**config.mk**
```make
export PLATFORM = asap7
export DESIGN_NAME = idu_issue_scoreboard
export DESIGN_NICKNAME = d
export VERILOG_FILES = /design/src/rtl/idu_pkg.sv /design/src/rtl/idu_pending_cnt.sv /design/src/rtl/idu_issue_scoreboard.sv
export SDC_FILE = /design/constraint.sdc
export NUM_CORES = 1
export LEC_CHECK = 0
export ABC_AREA = 0
export BUFFER_PORTS_ARGS = -buffer_cell BUFx2_ASAP7_75t_R
export CAP_MARGIN = 20
export CORE_UTILIZATION = 30
export CORNER = TC
export CTS_CLUSTER_SIZE = 24
export DETAILED_ROUTE_END_ITERATION = 10
export PLACE_DENSITY = 0.49
export SLEW_MARGIN = 20
export SYNTH_ARGS = -nofsm -noshare
export SYNTH_HDL_FRONTEND = slang
export SYNTH_SLANG_ARGS = --single-unit
export TNS_END_PERCENT = 100
```
**constraint.sdc**
```tcl
# times in ps, capacitances in fF
create_clock -name clk -period 1190 [get_ports clk]
set_input_delay 297.5 -clock clk [delete_from_list [all_inputs] [get_ports clk]]
set_output_delay 297.5 -clock clk [all_outputs]
set_load 3 [all_outputs]
```
**src/rtl/idu_pkg.sv**
```systemverilog
// idu_pkg: shared sizes, types and helpers for the issue scoreboard
package idu_pkg;
  localparam int GPR_W_DEF = 5;
  localparam int NREG = 2 ** GPR_W_DEF;
  localparam int CNT_W_DEF = 2;
  localparam int CTRL_W_DEF = 64;
  typedef logic [CNT_W_DEF-1:0] cnt_t;
  typedef struct packed {
    logic [3:0]  alu_op;
    logic        jump;
    logic        branch;
    logic        mem_rd;
    logic        mem_wr;
    logic        wb;
    logic [54:0] rsvd;
  } ctrl_t;
  typedef struct packed {
    logic                 valid;
    logic [GPR_W_DEF-1:0] rd;
  } ret_ch_t;
  function automatic int nreg_of(input int gpr_w);
    return 2 ** gpr_w;
  endfunction
endpackage

```
**src/rtl/idu_pending_cnt.sv**
```systemverilog
// idu_pending_cnt: per-register pending-write counters with single increment, multi-retire decrement and zero clamp
module idu_pending_cnt
  import idu_pkg::*;
#(
  parameter int GPR_W = 5,
  parameter int CNT_W = 2,
  parameter int RET_N = 2
) (
  input  logic                              clk,
  input  logic                              rst,
  input  logic                              inc_en,
  input  logic [GPR_W-1:0]                  inc_rd,
  input  logic [RET_N-1:0]                  ret_valid,
  input  logic [RET_N*GPR_W-1:0]            ret_rd,
  output logic [nreg_of(GPR_W)*CNT_W-1:0]   cnt,
  output logic                              busy
);
  localparam int NREG_P = nreg_of(GPR_W);
  localparam int SW = CNT_W + $clog2(RET_N + 1) + 1;
  logic [CNT_W-1:0] cnt_q [NREG_P];
  logic [SW-1:0]    sum   [NREG_P];
  logic [SW-1:0]    dec   [NREG_P];
  always_comb begin
    for (int r = 0; r < NREG_P; r++) begin
      dec[r] = '0;
      for (int k = 0; k < RET_N; k++)
        dec[r] = dec[r] + SW'(ret_valid[k] && r != 0 && ret_rd[k*GPR_W +: GPR_W] == GPR_W'(r));
      sum[r] = SW'(cnt_q[r]) + SW'(inc_en && r != 0 && inc_rd == GPR_W'(r));
    end
  end
  always_ff @(posedge clk)
    for (int r = 0; r < NREG_P; r++)
      cnt_q[r] <= rst ? '0 : (sum[r] < dec[r]) ? '0 : CNT_W'(sum[r] - dec[r]);
  always_ff @(posedge clk)
    for (int r = 0; r < NREG_P; r++)
      if (!rst) assert (sum[r] >= dec[r]) else $error("idu_pending_cnt: retire underflow on x%0d", r);
  always_comb begin
    cnt = '0;
    for (int r = 0; r < NREG_P; r++) cnt[r*CNT_W +: CNT_W] = cnt_q[r];
  end
  assign busy = |cnt;
endmodule

```
**src/rtl/idu_issue_scoreboard.sv**
```systemverilog
// idu_issue_scoreboard: single-entry issue register with valid/ready handshake blocked by per-GPR pending-write hazards
module idu_issue_scoreboard
  import idu_pkg::*;
#(
  parameter int BITS_W = 64,
  parameter int INST_W = 32,
  parameter int GPR_W  = 5,
  parameter int CTRL_W = 64,
  parameter int RET_N  = 2,
  parameter int CNT_W  = 2
) (
  input  logic                   clk,
  input  logic                   rst,
  input  logic                   flush,
  input  logic                   in_valid,
  output logic                   in_ready,
  input  logic [BITS_W-1:0]      in_pc,
  input  logic [INST_W-1:0]      in_inst,
  input  logic [GPR_W-1:0]       in_rs1,
  input  logic [GPR_W-1:0]       in_rs2,
  input  logic [GPR_W-1:0]       in_rd,
  input  logic                   in_use_rs1,
  input  logic                   in_use_rs2,
  input  logic                   in_wr_rd,
  input  logic [CTRL_W-1:0]      in_ctrl,
  output logic                   out_valid,
  input  logic                   out_ready,
  output logic [BITS_W-1:0]      out_pc,
  output logic [INST_W-1:0]      out_inst,
  output logic [GPR_W-1:0]       out_rs1,
  output logic [GPR_W-1:0]       out_rs2,
  output logic [GPR_W-1:0]       out_rd,
  output logic                   out_wr_rd,
  output logic [CTRL_W-1:0]      out_ctrl,
  input  logic [RET_N-1:0]       ret_valid,
  input  logic [RET_N*GPR_W-1:0] ret_rd,
  output logic                   stall_raw,
  output logic                   sb_busy
);
  localparam int NREG_P = nreg_of(GPR_W);
  logic                      hold_valid, use_rs1_q, use_rs2_q, hazard, fire;
  logic [NREG_P*CNT_W-1:0]   cnt;
  logic [CNT_W-1:0]          c_rs1, c_rs2, c_rd;
  assign c_rs1 = cnt[out_rs1*CNT_W +: CNT_W];
  assign c_rs2 = cnt[out_rs2*CNT_W +: CNT_W];
  assign c_rd  = cnt[out_rd*CNT_W +: CNT_W];
  assign hazard = (use_rs1_q && out_rs1 != '0 && c_rs1 != '0) ||
                  (use_rs2_q && out_rs2 != '0 && c_rs2 != '0) ||
                  (out_wr_rd && out_rd != '0 && c_rd == '1);
  assign out_valid = hold_valid && !hazard && !flush;
  assign stall_raw = hold_valid && hazard;
  assign fire      = out_valid && out_ready;
  assign in_ready  = !flush && (!hold_valid || fire);
  always_ff @(posedge clk) begin
    if (rst) begin
      hold_valid <= 1'b0;
      use_rs1_q  <= 1'b0;
      use_rs2_q  <= 1'b0;
      out_pc     <= '0;
      out_inst   <= '0;
      out_rs1    <= '0;
      out_rs2    <= '0;
      out_rd     <= '0;
      out_wr_rd  <= 1'b0;
      out_ctrl   <= '0;
    end else begin
      hold_valid <= flush ? 1'b0 : in_ready ? in_valid : hold_valid;
      if (in_ready && in_valid) begin
        use_rs1_q <= in_use_rs1;
        use_rs2_q <= in_use_rs2;
        out_pc    <= in_pc;
        out_inst  <= in_inst;
        out_rs1   <= in_rs1;
        out_rs2   <= in_rs2;
        out_rd    <= in_rd;
        out_wr_rd <= in_wr_rd;
        out_ctrl  <= in_ctrl;
      end
    end
  end
  idu_pending_cnt #(.GPR_W(GPR_W), .CNT_W(CNT_W), .RET_N(RET_N)) u_cnt (
    .clk       (clk),
    .rst       (rst),
    .inc_en    (fire && out_wr_rd),
    .inc_rd    (out_rd),
    .ret_valid (ret_valid),
    .ret_rd    (ret_rd),
    .cnt       (cnt),
    .busy      (sb_busy)
  );
endmodule

```
**asap7_excerpts/config.mk**
```make
# From asap7/config.mk (excerpt)
# The design's config.mk overrides what is set with ?=.
export DONT_USE_CELLS          = *x1p*_ASAP7* *xp*_ASAP7*
export DONT_USE_CELLS          += SDF* ICG*
export MIN_ROUTING_LAYER       ?= M2
export MIN_CLK_ROUTING_LAYER   ?= M4
export MAX_ROUTING_LAYER       ?= M7
```
**asap7_excerpts/tech.lef**
```lef
# From asap7/lef/asap7_tech_1x_201209.lef (excerpt)
LAYER M2
  TYPE ROUTING ;
  DIRECTION HORIZONTAL ;
  WIDTH 0.018 ;
  PITCH 0.045 0.036 ;
END M2
LAYER M3
  TYPE ROUTING ;
  DIRECTION VERTICAL ;
  PITCH 0.036 ;
  WIDTH 0.018 ;
END M3
LAYER M4
  TYPE ROUTING ;
  DIRECTION HORIZONTAL ;
  PITCH 0.048 ;
  WIDTH 0.024 ;
END M4
LAYER M5
  TYPE ROUTING ;
  DIRECTION VERTICAL ;
  PITCH 0.048 ;
  WIDTH 0.024 ;
END M5
LAYER M6
  TYPE ROUTING ;
  DIRECTION HORIZONTAL ;
  PITCH 0.064 ;
  WIDTH 0.032 ;
END M6
LAYER M7
  TYPE ROUTING ;
  DIRECTION VERTICAL ;
  PITCH 0.064 ;
  WIDTH 0.032 ;
  TYPE ROUTING ;
  DIRECTION VERTICAL ;
END M7
# From asap7/lef/asap7sc7p5t_28_R_1x_220121a.lef (excerpt)
SITE asap7sc7p5t
  CLASS CORE ;
  SIZE 0.054 BY 0.270 ;
END asap7sc7p5t
```
**asap7_excerpts/setRC.tcl**
```tcl
# From asap7/setRC.tcl (excerpt)
# kohm/um and fF/um, for estimates until the routed wires are extracted.
set_layer_rc -layer M2 -resistance 4.62311E-02 -capacitance 1.84542E-01
set_layer_rc -layer M3 -resistance 3.63251E-02 -capacitance 1.53955E-01
set_layer_rc -layer M4 -resistance 2.03083E-02 -capacitance 1.89434E-01
set_layer_rc -layer M5 -resistance 1.93005E-02 -capacitance 1.71593E-01
set_layer_rc -layer M6 -resistance 1.18619E-02 -capacitance 1.76146E-01
set_layer_rc -layer M7 -resistance 1.25311E-02 -capacitance 1.47030E-01
set_wire_rc -signal -resistance 3.23151E-02 -capacitance 1.73323E-01
set_wire_rc -clock -resistance 5.13971E-02 -capacitance 1.44549E-01
```
**asap7_excerpts/cells.lib**
```liberty
/* An excerpt, not the whole library; the values are those that the flow read. It holds, for a
   selection of cell families, the type with the most instances after synthesis of run 1. It also
   covers part of the worst setup path after layout of run 1. Delay tables are given for some arcs
   of that path, cut to the rows and columns near its slews and loads. The other tables are samples,
   cut to their first index points. All files have the units and conditions of the first. Other
   cells, attributes and tables are omitted. */
/* asap7/lib/NLDM/asap7sc7p5t_AO_RVT_TT_nldm_211120.lib.gz */
library (asap7sc7p5t_AO_RVT_TT_nldm_211120) {
  delay_model : table_lookup;
  capacitive_load_unit (1,ff);
  leakage_power_unit : "1pW";
  time_unit : "1ps";
  voltage_unit : "1V";
  input_threshold_pct_fall : 50;
  input_threshold_pct_rise : 50;
  nom_temperature : 25;
  nom_voltage : 0.7;
  output_threshold_pct_fall : 50;
  output_threshold_pct_rise : 50;
  slew_lower_threshold_pct_fall : 10;
  slew_lower_threshold_pct_rise : 10;
  slew_upper_threshold_pct_fall : 90;
  slew_upper_threshold_pct_rise : 90;
  operating_conditions (PVT_0P7V_25C) {
    process : 1;
    temperature : 25;
    voltage : 0.7;
  }
  power_lut_template (power_template_7x7_x1) {
    variable_1 : input_transition_time;
    variable_2 : total_output_net_capacitance;
  }
  cell (AOI221x1_ASAP7_75t_R) {
    area : 0.20412;
    leakage_power () {
      value : 109.734;
    }
    pin (Y) {
      direction : output;
      function : "(!A1 * !B1 * !C) + (!A1 * !B2 * !C) + (!A2 * !B1 * !C) + (!A2 * !B2 * !C)";
      internal_power () {
        related_pin : "C";
        when : "(!A1 * !A2 * !B1 * !B2)";
        rise_power (power_template_7x7_x1) {
          index_1 ("5, 10, 20");
          index_2 ("0.72, 1.44");
          values ( \
            "0.208622, 0.211738", \
            "0.204105, 0.205653", \
            "0.200586, 0.202993" \
          );
        }
      }
    }
    pin (A1) {
      direction : input;
      capacitance : 0.882277;
    }
    pin (A2) {
      direction : input;
      capacitance : 0.835462;
    }
    pin (B1) {
      direction : input;
      capacitance : 0.88196;
    }
    pin (B2) {
      direction : input;
      capacitance : 0.841105;
    }
    pin (C) {
      direction : input;
      capacitance : 0.869254;
    }
  }
}
/* asap7/lib/NLDM/asap7sc7p5t_INVBUF_RVT_TT_nldm_220122.lib.gz */
library (asap7sc7p5t_INVBUF_RVT_TT_nldm_211120) {
  lu_table_template (delay_template_7x7_x1) {
    variable_1 : input_net_transition;
    variable_2 : total_output_net_capacitance;
  }
  cell (BUFx2_ASAP7_75t_R) {
    area : 0.0729;
    leakage_power () {
      value : 136.426;
    }
    pin (Y) {
      direction : output;
      function : "A";
      timing () {
        related_pin : "A";
        timing_sense : positive_unate;
        timing_type : combinational;
        cell_rise (delay_template_7x7_x1) {
          index_1 ("10, 20, 40");
          index_2 ("2.88, 5.76");
          values ( \
            "22.2233, 28.3809", \
            "25.515, 31.5351", \
            "31.04, 37.1229" \
          );
        }
      }
    }
    pin (A) {
      direction : input;
      capacitance : 0.534279;
    }
  }
  cell (INVx1_ASAP7_75t_R) {
    area : 0.04374;
    leakage_power () {
      value : 51.1588;
    }
    pin (Y) {
      direction : output;
      function : "!A";
    }
    pin (A) {
      direction : input;
      capacitance : 0.619928;
    }
  }
}
/* asap7/lib/NLDM/asap7sc7p5t_OA_RVT_TT_nldm_211120.lib.gz */
library (asap7sc7p5t_OA_RVT_TT_nldm_211120) {
  lu_table_template (delay_template_7x7_x1) {
    variable_1 : input_net_transition;
    variable_2 : total_output_net_capacitance;
  }
  cell (OA211x2_ASAP7_75t_R) {
    area : 0.11664;
    pin (Y) {
      direction : output;
      function : "(A1 * B * C) + (A2 * B * C)";
      timing () {
        related_pin : "A2";
        timing_sense : positive_unate;
        timing_type : combinational;
        cell_fall (delay_template_7x7_x1) {
          index_1 ("5, 10, 20");
          index_2 ("23.04, 46.08, 92.16");
          values ( \
            "72.0952, 109.872, 184.95", \
            "73.4635, 111.245, 186.321", \
            "76.3913, 114.163, 189.254" \
          );
        }
      }
    }
    pin (A1) {
      direction : input;
      capacitance : 0.488092;
    }
    pin (A2) {
      direction : input;
      capacitance : 0.516908;
    }
    pin (B) {
      direction : input;
      capacitance : 0.393812;
    }
    pin (C) {
      direction : input;
      capacitance : 0.404454;
    }
  }
}
/* asap7/lib/NLDM/asap7sc7p5t_SEQ_RVT_TT_nldm_220123.lib */
library (asap7sc7p5t_SEQ_RVT_TT_nldm_220123) {
  power_lut_template (passive_power_template_7x1) {
    variable_1 : input_transition_time;
  }
  cell (DFFHQNx1_ASAP7_75t_R) {
    area : 0.2916;
    leakage_power () {
      value : 229.737;
    }
    pin (QN) {
      direction : output;
      function : "IQN";
    }
    pin (CLK) {
      direction : input;
      capacitance : 0.474736;
      internal_power () {
        when : "(!D * !QN)";
        fall_power (passive_power_template_7x1) {
          index_1 ("5, 10, 20");
          values ( \
            "0.573837, 0.570405, 0.564506" \
          );
        }
      }
    }
    pin (D) {
      direction : input;
      capacitance : 0.558822;
    }
    ff (IQN,IQNN) {
      clocked_on : "CLK";
      next_state : "!D";
    }
  }
}
/* asap7/lib/NLDM/asap7sc7p5t_SIMPLE_RVT_TT_nldm_211120.lib.gz */
library (asap7sc7p5t_SIMPLE_RVT_TT_nldm_211120) {
  lu_table_template (delay_template_7x7_x1) {
    variable_1 : input_net_transition;
    variable_2 : total_output_net_capacitance;
  }
  cell (AND2x2_ASAP7_75t_R) {
    area : 0.08748;
    pin (Y) {
      direction : output;
      function : "(A * B)";
      timing () {
        related_pin : "B";
        timing_sense : positive_unate;
        timing_type : combinational;
        cell_rise (delay_template_7x7_x1) {
          index_1 ("40, 80, 160, 320");
          index_2 ("1.44, 2.88");
          values ( \
            "29.1856, 32.8519", \
            "35.9253, 39.6315", \
            "44.7857, 48.6958", \
            "55.5272, 59.9823" \
          );
        }
      }
    }
    pin (A) {
      direction : input;
      capacitance : 0.483326;
    }
    pin (B) {
      direction : input;
      capacitance : 0.526322;
    }
  }
  cell (AND3x1_ASAP7_75t_R) {
    area : 0.08748;
    leakage_power () {
      value : 100.76;
    }
    pin (Y) {
      direction : output;
      function : "(A * B * C)";
    }
    pin (A) {
      direction : input;
      capacitance : 0.589755;
    }
    pin (B) {
      direction : input;
      capacitance : 0.553015;
    }
    pin (C) {
      direction : input;
      capacitance : 0.55229;
    }
  }
  cell (NAND2x1_ASAP7_75t_R) {
    area : 0.08748;
    pin (Y) {
      direction : output;
      function : "(!A) + (!B)";
      timing () {
        related_pin : "B";
        timing_sense : negative_unate;
        timing_type : combinational;
        cell_rise (delay_template_7x7_x1) {
          index_1 ("20, 40, 80");
          index_2 ("11.52, 23.04");
          values ( \
            "57.0868, 102.469", \
            "64.6018, 110.272", \
            "79.3889, 124.63" \
          );
        }
      }
    }
    pin (A) {
      direction : input;
      capacitance : 0.990183;
    }
    pin (B) {
      direction : input;
      capacitance : 0.990331;
    }
  }
  cell (OR5x1_ASAP7_75t_R) {
    area : 0.11664;
    pin (Y) {
      direction : output;
      function : "(A) + (B) + (C) + (D) + (E)";
      timing () {
        related_pin : "C";
        timing_sense : positive_unate;
        timing_type : combinational;
        cell_fall (delay_template_7x7_x1) {
          index_1 ("80, 160, 320");
          index_2 ("2.88, 5.76");
          values ( \
            "68.5777, 80.5696", \
            "78.4537, 90.8087", \
            "93.9004, 106.673" \
          );
        }
      }
    }
    pin (A) {
      direction : input;
      capacitance : 0.516661;
    }
    pin (B) {
      direction : input;
      capacitance : 0.469667;
    }
    pin (C) {
      direction : input;
      capacitance : 0.468006;
    }
    pin (D) {
      direction : input;
      capacitance : 0.468636;
    }
    pin (E) {
      direction : input;
      capacitance : 0.505944;
    }
  }
}
```
# Use of the excerpt's cells after synthesis of run 1
# synth_cells_by_type
cell	n	area_um2
INVx1	463	20.252
AND3x1	321	28.081
DFFHQNx1	241	70.276
AOI221x1	179	36.537
BUFx2	148	10.789
NAND2x1	102	8.923
AND2x2	83	7.261
OA211x2	56	6.532
OR5x1	13	1.516
other types (32)	582	67.155
all cells	2188	257.322

# Worst setup path after layout of run 1, arc by arc
# Loads are pin plus wire capacitance. Wire resistance can move a delay away from a plain table lookup.
# layout_path_start
path_kind	reg-to-output
launch_clk_at_ps	88.6
# layout_arcs
cell	pins	edge_in_out	input_wire_delay_ps	input_slew_ps	fanout	output_load_fF	arc_delay_ps	out_arrival_ps
DFFHQNx1	CLK -> QN	rise -> rise	0.0	16.2	27	19.76	131.6	220.2
INVx2	A -> Y	rise -> fall	1.9	188.9	19	12.68	68.8	291.0
OA211x2	C -> Y	fall -> fall	2.8	87.2	1	0.63	63.8	357.5
OR3x1	B -> Y	fall -> fall	0.0	14.3	1	0.75	29.7	387.3
AND5x1	E -> Y	fall -> fall	0.1	13.9	1	0.76	26.4	413.8
OA211x2	A2 -> Y	fall -> fall	0.1	9.4	30	24.48	71.9	485.7
OR5x1	C -> Y	fall -> fall	4.6	100.6	3	3.36	72.7	563.0
NAND2x1	B -> Y	fall -> rise	0.9	37.8	11	12.43	66.2	630.1
AND2x2	B -> Y	rise -> rise	2.9	121.3	1	0.77	38.7	671.8
BUFx2	A -> Y	rise -> rise	0.1	12.4	1	3.25	23.6	695.5
# layout_capture
arrival_ps	695.8
t_required_ps	892.5
setup_slack_ps	196.7

==> results of run 1 <==
-- cell families after synthesis --
group	after synthesis	share of synthesized area, %
flip-flops	241	27.3
AND/OR/NAND/NOR	850	30.5
AO/OA/AOI/OAI	376	23.6
XOR/XNOR	34	2.12
adder cells (fa/ha/maj)	31	2.46
buffers and inverters	656	14.0
-- critical path: stages, from the launching register on --
cell and delay [ps]:
DFFHQNx1 132, INVx2 69, OA211x2 64, OR3x1 30, AND5x1 26, OA211x2 72, OR5x1 73, NAND2x1 66
AND2x2 39, BUFx2 24
-- power breakdown --
group          leakage (nW)  switching [W]  total [W]  internal, W
Combinational           188      0.0000816   0.000140    0.0000580
Clock                  11.4      0.0000984   0.000223     0.000125
Sequential             54.0      0.0000157   0.000274     0.000259
-- flip-flops by register name (all words and copies together) (netlist names), 5 cells and up --
register and flops:
out_ctrl 64, out_inst 32, out_pc 64, out_rd 5, out_rs1 5, out_rs2 5, u_cnt.cnt_q 62
-- metrics by stage --
step	total power, W	util, %	area [um^2]
6_report	0.000637	33.9	289
3_5_place_dp	0.000419	32.7	279
2_1_floorplan	0.000382	-	257
3_3_place_gp	0.000419	32.7	279
4_1_cts	0.000638	33.6	286
5_1_grt	0.000654	33.9	289
-- layout make-up --
type / instances / area, um^2 / share of cell area, %
Timing Repair Buffer: 393 / 31.5 / 10.9
Clock inverter: 4 / 0.714 / 0.247
Sequential cell: 241 / 70.3 / 24.3
Tap cell: 271 / 7.90 / 2.73
Inverter: 470 / 20.7 / 7.18
Multi-Input combinational cell: 1291 / 151 / 52.2
Clock buffer: 25 / 6.88 / 2.38
-- how the worst min path moves through the flow --
stage,from,endpoint
final,out_pc[14],out_pc[14]
after global routing,out_pc[14],out_pc[14]
after CTS,out_pc[14],out_pc[14]
after detailed placement,out_pc[7],out_pc[7]
after global placement,out_inst[1],out_inst[1]
after floorplan,out_ctrl[63],out_ctrl[63]
-- cell usage in the layout (no fill, tap or decap), types with 11 or more instances in the layout --
| cell | netlist | routed |
|---|---|---|
| AOI21x1 | 11 | 11 |
| OR2x2 | 24 | 24 |
| AND5x1 | 32 | 32 |
| AO21x1 | 16 | 15 |
| OR4x1 | 55 | 55 |
| NAND2x1 | 102 | 102 |
| AND2x2 | 83 | 83 |
| AOI221x1 | 179 | 179 |
| OA21x2 | 65 | 65 |
| BUFx2 | 148 | 372 |
| OR5x1 | 13 | 13 |
| OA211x2 | 56 | 56 |
| INVx1 | 463 | 461 |
| DFFHQNx1 | 241 | 240 |
| NOR2x1 | 67 | 67 |
| XNOR2x2 | 27 | 27 |
| FAx1 | 31 | 31 |
| BUFx16f | 0 | 14 |
| AND3x1 | 321 | 321 |
| OR3x1 | 43 | 43 |
| AND4x1 | 102 | 102 |
-- metal layers --
layer  GRT usage [%]  vias to the layer above  wire (um)
M1                 -                     7984          -
M3              20.2                     1534       4050
M5              3.50                        6        553
M2              21.5                    12000       3090
M4              4.76                      348       1010
M6            0.0320                        2          9
M7            0.0972                        -          9
-- Yosys cell counts, types with 55 or more instances --
library cell  count  share of area [%]
OA211x2          56                2.5
OA21x2           65                2.6
DFFHQNx1        241                 27
AND4x1          102                4.0
OR4x1            55                2.2
NOR2x1           67                2.3
INVx1           463                7.9
AOI221x1        179                 14
AND2x2           83                2.8
BUFx2           148                4.2
NAND2x1         102                3.5
AND3x1          321                 11
==> flow_summary.yaml, run 1 <==
synthesis:
  synth_cells: 2188
  synthesis.area_um2: 257
  yosysWarnings: 1
  synth_seq_area_share_pct: 27.3
  async_reset_ff_share_pct: 0
  synthFlopType: "DFFHQNx1"
  syn-num-nets: 2414
  synth_cell_types: 41
  synth-seq-cells: 241
  avgSynthCellArea_um2: 0.118
timing:
  setup_tns_ps: 0
  max_freq_ghz: 1.01
  slew_violations: 0
  max_slew_margin_pct: 36.9
  whs_ps: 61.1
  fin_ws_ps: 197
  report.final.setup_viol: 0
  hold_viol: 0
  rsz0062_at_grt: "no"
  period_minus_slack_ps: 993
  worst_pin_slew_ps: 202
  clock_skew_ps: 9.65
  post-route-period-util_pct: 83.5
detailed_routing:
  viasPerCell: 8.10
  wl_per_cell_um: 3.24
  first_pass_iters: 4
  ant_nets: 0
  drc: 0
  first_iter_violations: 550
  wl_um: 8720
  vias: 21800
floorplan:
  die_height_um: 31.3
  io_pins: 375
  die_area_um2: 979
  rows: 108
  chipWidth_um: 31.3
  core_um2: 852
  start_util_pct: 30.2
status:
  status: "completed"
clock_network:
  cts_setup_buffers: 0
  cts_made_buffers: 17
  cts_tree: "done"
  ctsHtreeMaxLevel: 1
  cts_resized: 0
  insertion_delay_ps: 91
  root_buffer: "BUFx8"
  postCtsHoldBufs: 0
  cts_num_sinks: 241
  clockBufferDepth: 3
  clk_pin_slew_ps: 16
worst_setup_path:
  path_class: "reg -> out"
  crit_end: "in_ready"
  reg2reg_to: "u_cnt.cnt_q[7][0]"
  cp-end-kind: "primary output"
  r2r-start: "out_rd[1]"
  crit_start: "out_rd[0]"
  cp_max_fo: 30
  worstPathRequired_ps: 893
  start_kind: "flop"
  reg2regPathDepth: 16
  regToRegSetupSlack_ps: 359
  cp_data_arrival_time_ps: 696
layout:
  antennaDiodeCount: 0
  drive_gt1_share_pct: 29.8
  fin_cells: 2695
  syn_to_final_growth_pct: 12.3
  n_fill_cell: 4215
  nNetsFinal: 2640
power_and_ir_drop:
  p_leak_nw: 254
  ir_worst_vdd_v: 0.00109
  p_per_area_nw_per_um2: 2200
global_route:
  grt_use_total_pct: 10.2
  grt_max_degree: 179
  grt_pass1_vias: 20000
  grt_overflow: 0
  grt_pass1_wl_um: 12200
hold_path:
  hold_depth: 1
  worstHoldPathType: "reg -> reg"
place:
  io_buffers: 374
  detailed_place_hpwl_um: 6370
  numPlacedInstances: 2660
  place_ws_ps: 307
  gp_congestion: 0.616
flow_run:
  drv_cap: 0
Power figures use the tool's default switching activity.
==> run 2, diff against run 1 <==
==> constraint.sdc (replaced) <==
# times in ps, capacitances in fF
create_clock -name clk -period 930 [get_ports clk]
set_input_delay 232.5 -clock clk [delete_from_list [all_inputs] [get_ports clk]]
set_output_delay 232.5 -clock clk [all_outputs]
set_load 3 [all_outputs]
==> flow_summary.yaml, run 2 (synthesis gave the netlist of run 1 again) <==
timing:
  hold_viol: 0
  max_freq_ghz: 1.18
  clock_skew_ps: 10.2
  worst_pin_slew_ps: 240
  setup_tns_ps: 0
  report.final.setup_viol: 0
  slew_violations: 0
  whs_ps: 61.6
  fin_ws_ps: 80.9
  period_minus_slack_ps: 849
  max_slew_margin_pct: 25.1
  post-route-period-util_pct: 91.3
  rsz0062_at_grt: "no"
detailed_routing:
  first_pass_iters: 4
  ant_nets: 0
  drc: 0
  first_iter_violations: 471
  wl_per_cell_um: 3.24
  viasPerCell: 8.10
  vias: 21900
  wl_um: 8760
clock_network:
  cts_num_sinks: 241
  postCtsHoldBufs: 0
  ctsHtreeMaxLevel: 1
  cts_resized: 0
  clockBufferDepth: 3
  root_buffer: "BUFx8"
  clk_pin_slew_ps: 16
  insertion_delay_ps: 91
  cts_setup_buffers: 0
  cts_made_buffers: 17
  cts_tree: "done"
floorplan:
  start_util_pct: 30.2
  core_um2: 852
  chipWidth_um: 31.3
  die_height_um: 31.3
  io_pins: 375
  die_area_um2: 979
  rows: 108
worst_setup_path:
  crit_start: "out_rd[3]"
  slowest_delay_ps: 94
  cp_data_arrival_time_ps: 617
  path_class: "reg -> out"
  crit_chain: "INVx1 -> NAND2x1 -> OA33x2 -> AND4x1 -> AND3x1 -> OR4x1 -> NOR2x1 -> BUFx2"
  cp.depth: 8
  crit_buf_inv: 2
  r2r-start: "out_rd[3]"
  cp_max_fo: 15
  cp-end-kind: "primary output"
  start_kind: "flop"
  cpLargestDelayFamily: "simple AND/OR/NAND/NOR gates"
  worstPathRequired_ps: 698
  reg2regPathDepth: 15
  cpMaxStageDelayCell: "DFFHQNx1"
hold_path:
  min-delay-start: "out_ctrl[37]"
  worstHoldPathType: "reg -> reg"
  hold_depth: 1
power_and_ir_drop:
  swShare_pct: 31.0
  power.switching_w: 0.000247
  p_per_area_nw_per_um2: 2760
  pwr-share-comb_pct: 22.9
  p_leak_nw: 255
  total_power_w: 0.000798
  pwr-share-clk_pct: 33.4
  p_int_w: 0.000551
  ir_worst_vdd_v: 0.00128
  p_seq_share_pct: 43.8
layout:
  nNetsFinal: 2644
  mostFrequentLayoutCells: "INVx1 (461), BUFx2 (376), AND3x1 (321), DFFHQNx1 (240), AOI221x1 (179)"
  antennaDiodeCount: 0
  final_common_cell: "INVx1"
  n_fill_cell: 4173
  top_regs: "out_ctrl: 64 flops, out_pc: 64 flops, u_cnt.cnt_q: 62 flops"
  multiInputGateArea_um2: 151
  seqCellArea_um2: 70.3
  drive_gt1_share_pct: 30.0
  syn_to_final_growth_pct: 12.5
global_route:
  grt_pass1_wl_um: 12300
  grt_pass1_vias: 20100
  grt_use_total_pct: 10.3
  grt_max_degree: 179
  grt_overflow: 0
place:
  place_ws_ps: 191
  io_buffers: 374
  gp_congestion: 0.613
  detailed_place_hpwl_um: 6370
flow_run:
  drv_cap: 0
status:
  status: "completed"
[run 2: changes by cell type in the layout (fill, tap and decap cells not counted), moves of 2 or more]
cell,before,now
BUFx2,372,376
BUFx24,7,9
BUFx4f,0,3
BUFx10,9,6
[run 2: area by class of cell]
class,instances,share of cell area (%)
Clock buffer,28,2.24
Clock inverter,2,0.0906
Inverter,470,7.16
Multi-Input combinational cell,1291,52.2
Sequential cell,241,24.3
Tap cell,271,2.73
Timing Repair Buffer,397,11.4
[run 2: through the flow]
| step | cells | instance area, um^2 | util [%] |
|---|---|---|---|
| CTS | 2691 | 286 | 33.5 |
| finish | 2700 | 290 | 34.0 |
| floorplan | 2188 | 257 | - |
| global route | 2700 | 290 | 34.0 |
| global placement | 2661 | 279 | 32.7 |
| detailed placement | 2661 | 279 | 32.7 |
[run 2: power by group through the flow]
stage	sequential, W	clock, W	combinational, W
6_report	0.000350	0.000266	0.000183
5_1_grt	0.000350	0.000278	0.000191
4_1_cts	0.000350	0.000269	0.000178
3_5_place_dp	0.000359	0	0.000178
3_3_place_gp	0.000359	0	0.000177
2_1_floorplan	0.000352	0	0.000137
[run 2: path summary, 6_finish.rpt]
check | slack (ps) | end
worst max-delay path | 81 | out_valid
worst min-delay path | 62 | out_ctrl[37]
worst min register to register | 62 | out_ctrl[37]
worst max register to register | 166 | u_cnt.cnt_q[7][0]
[run 2: worst reg2reg max path, stage by stage (launching register included)]
cell      delay [ps]
DFFHQNx1          94
INVx1             53
NAND2x1           71
OA33x2            53
AND4x1            30
AND3x1            73
BUFx3             57
NOR2x1            34
BUFx6f            32
AND5x1            77
OA21x2            29
FAx1              33
AND2x2            30
AND3x1            25
AND5x1            42
OR4x1             20
[run 2: routing by layer]
| metal | vias up | track usage (%) | wire length, um |
|---|---|---|---|
| M6 | 0 | 0 | 0 |
| M2 | 12000 | 22.2 | 3160 |
| M7 | - | 0 | 0 |
| M4 | 342 | 4.57 | 982 |
| M5 | 8 | 3.55 | 553 |
| M3 | 1487 | 20.1 | 4070 |
| M1 | 7994 | - | - |
==> run 3, diff against run 2 <==
--- a/config.mk
+++ b/config.mk
@@ -5,7 +5,7 @@
 export SDC_FILE = /design/constraint.sdc
 export NUM_CORES = 1
 export LEC_CHECK = 0
-export ABC_AREA = 0
+export ABC_AREA = 1
 export BUFFER_PORTS_ARGS = -buffer_cell BUFx2_ASAP7_75t_R
 export CAP_MARGIN = 20
 export CORE_UTILIZATION = 30
==> flow_summary.yaml, run 3 <==
status:
  status: "completed"
synthesis:
  syn-num-nets: 2229
  async_reset_ff_share_pct: 0
  yosys.area.top_type: "DFFHQNx1"
  synth-seq-cells: 241
  synth_common_cells: "INVx1 (315), NOR2x1 (256), OAI21x1 (249)"
  yosysMostFrequentCell: "INVx1"
  yosysWarnings: 1
  synth.area.top_cells: "DFFHQNx1 (30%), OAI21x1 (12%), NOR2x1 (9.5%), AND2x2 (8.5%), INVx1 (5.8%)"
  synth_seq_area_share_pct: 29.8
  synthesis.area_um2: 236
  avgSynthCellArea_um2: 0.118
  synth_top_area_share_pct: 29.8
  synth_cells: 2003
  synthFlopType: "DFFHQNx1"
  synth_cell_types: 37
detailed_routing:
  vias: 17300
  first_iter_violations: 246
  wl_um: 6640
  first_pass_iters: 6
  viasPerCell: 6.77
  drc: 0
  wl_per_cell_um: 2.60
  ant_nets: 0
hold_path:
  holdPathEnd: "out_ctrl[54]"
  worstHoldPathType: "reg -> reg"
  hold_depth: 2
  min-delay-start: "out_ctrl[54]"
layout:
  n_fill_cell: 3827
  antennaDiodeCount: 0
  top_regs: "out_ctrl: 64 flops, out_pc: 64 flops, u_cnt.cnt_q: 62 flops"
  multiInputGateArea_um2: 140
  final_core_util_pct: 34.7
  syn_to_final_growth_pct: 14.4
  nNetsFinal: 2515
  seqCellArea_um2: 70.3
  mostFrequentLayoutCells: "BUFx2 (378), INVx1 (314), NOR2x1 (256), OAI21x1 (249), DFFHQNx1 (240)"
  drive_gt1_share_pct: 30.9
  final_common_cell: "BUFx2"
clock_network:
  insertion_delay_ps: 89
  cts_num_sinks: 241
  cts_setup_buffers: 0
  ctsHtreeMaxLevel: 1
  cts_tree: "done"
  cts_made_buffers: 17
  root_buffer: "BUFx8"
  postCtsHoldBufs: 0
  cts_resized: 0
  clk_pin_slew_ps: 17
  clockBufferDepth: 3
worst_setup_path:
  cpMaxStageDelayCell: "DFFHQNx1"
  regToRegSetupSlack_ps: 194
  worstPathRequired_ps: 698
  reg2regPathDepth: 18
  cp-end-kind: "primary output"
  cpLargestDelayFamily: "simple AND/OR/NAND/NOR gates"
  crit_top_cell: "NOR2x2"
  slowest_delay_ps: 142
  path_class: "reg -> out"
  cp_data_arrival_time_ps: 559
  crit_buf_inv: 2
  cp_max_fo: 17
  crit_chain: "NOR2x2 -> INVx1 -> OAI21x1 -> OAI21x1 -> NAND2x1 -> NOR2x1 -> OAI21x1 -> AOI22x1 -> NAND3x2 -> NOR2x2 -> NOR2x2 -> NOR2x2 -> BUFx2"
  r2r-start: "out_rd[1]"
  reg2reg_to: "out_ctrl[45]"
  start_kind: "flop"
timing:
  setup_tns_ps: 0
  clock_skew_ps: 8.34
  rsz0062_at_grt: "no"
  post-route-period-util_pct: 85.1
  max_slew_margin_pct: 28.0
  report.final.setup_viol: 0
  hold_viol: 0
  max_freq_ghz: 1.26
  period_minus_slack_ps: 792
  slew_violations: 0
  worst_pin_slew_ps: 231
power_and_ir_drop:
  pwr-share-clk_pct: 32.7
  p_per_area_nw_per_um2: 2960
  ir_worst_vdd_v: 0.00127
  swShare_pct: 31.2
  p_seq_share_pct: 43.3
  pwr-share-comb_pct: 24.0
  power.switching_w: 0.000249
  p_int_w: 0.000550
  p_leak_nw: 233
place:
  io_buffers: 374
  detailed_place_hpwl_um: 5270
  gp_congestion: 0.585
floorplan:
  rows: 103
  core_um2: 778
  chipWidth_um: 30.0
  die_height_um: 30.0
  die_area_um2: 902
  io_pins: 375
  start_util_pct: 30.3
global_route:
  grt_pass1_vias: 16700
  grt_max_degree: 158
  grt_pass1_wl_um: 9740
  grt_use_total_pct: 8.73
  grt_overflow: 0
flow_run:
  drv_cap: 0
run 3: how the worst max path moves through the flow:
stage               from       end  slack, ps  cells after the start
6_report       out_rd[1]  in_ready        138                     13
5_1_grt        out_rd[1]  in_ready        109                     13
4_1_cts        out_rd[1]  in_ready        132                     13
3_3_place_gp   out_rd[1]  in_ready        240                     12
3_5_place_dp   out_rd[1]  in_ready        233                     13
2_1_floorplan      flush  in_ready        367                      5
run 3: cell type report:
cell class | instances | share of cell area (%)
Multi-Input combinational cell | 1318 | 52.0
Timing Repair Buffer | 390 | 11.3
Sequential cell | 241 | 26.1
Inverter | 321 | 5.27
Clock inverter | 4 | 0.351
Tap cell | 258 | 2.79
Clock buffer | 26 | 2.25
run 3: logic make-up after synthesis:
kind of cell	share of synthesized area (%)
simple gates	35.6
compound gates	19.1
buf+inv	10.7
fa+ha+maj	2.68
xor+xnor	2.11
flops	29.8
run 3: tightest hold or removal path, delay by kind of cell (launching register included):
family	cells	cell delay [ps]
flip-flops	1	51
AND/OR/NAND/NOR	2	31
run 3: power by group through the flow:
stage	registers [W]	clock network [W]	logic [W]
2_1_floorplan	0.000350	0	0.000149
3_3_place_gp	0.000356	0	0.000189
3_5_place_dp	0.000356	0	0.000190
4_1_cts	0.000347	0.000266	0.000191
5_1_grt	0.000347	0.000276	0.000201
6_report	0.000346	0.000261	0.000191
run 3: layer usage:
metal,wire length [um],track usage (%)
M4,641,3.63
M5,658,5.19
M3,3040,17.2
M6,0,0
M2,2300,17.1
M7,0,0
run 3: stage by stage:
stage                     total power (W)  hold WS, ps  worst slack (ps)  cells  instance area, um^2
after floorplan                  0.000499         67.0               367   2003                  236
after global placement           0.000545         68.4               240   2524                  261
after detailed placement         0.000546         68.4               233   2524                  261
after CTS                        0.000803         68.8               132   2554                  268
after global routing             0.000824         70.4               109   2558                  270
final                            0.000799         68.4               138   2558                  270
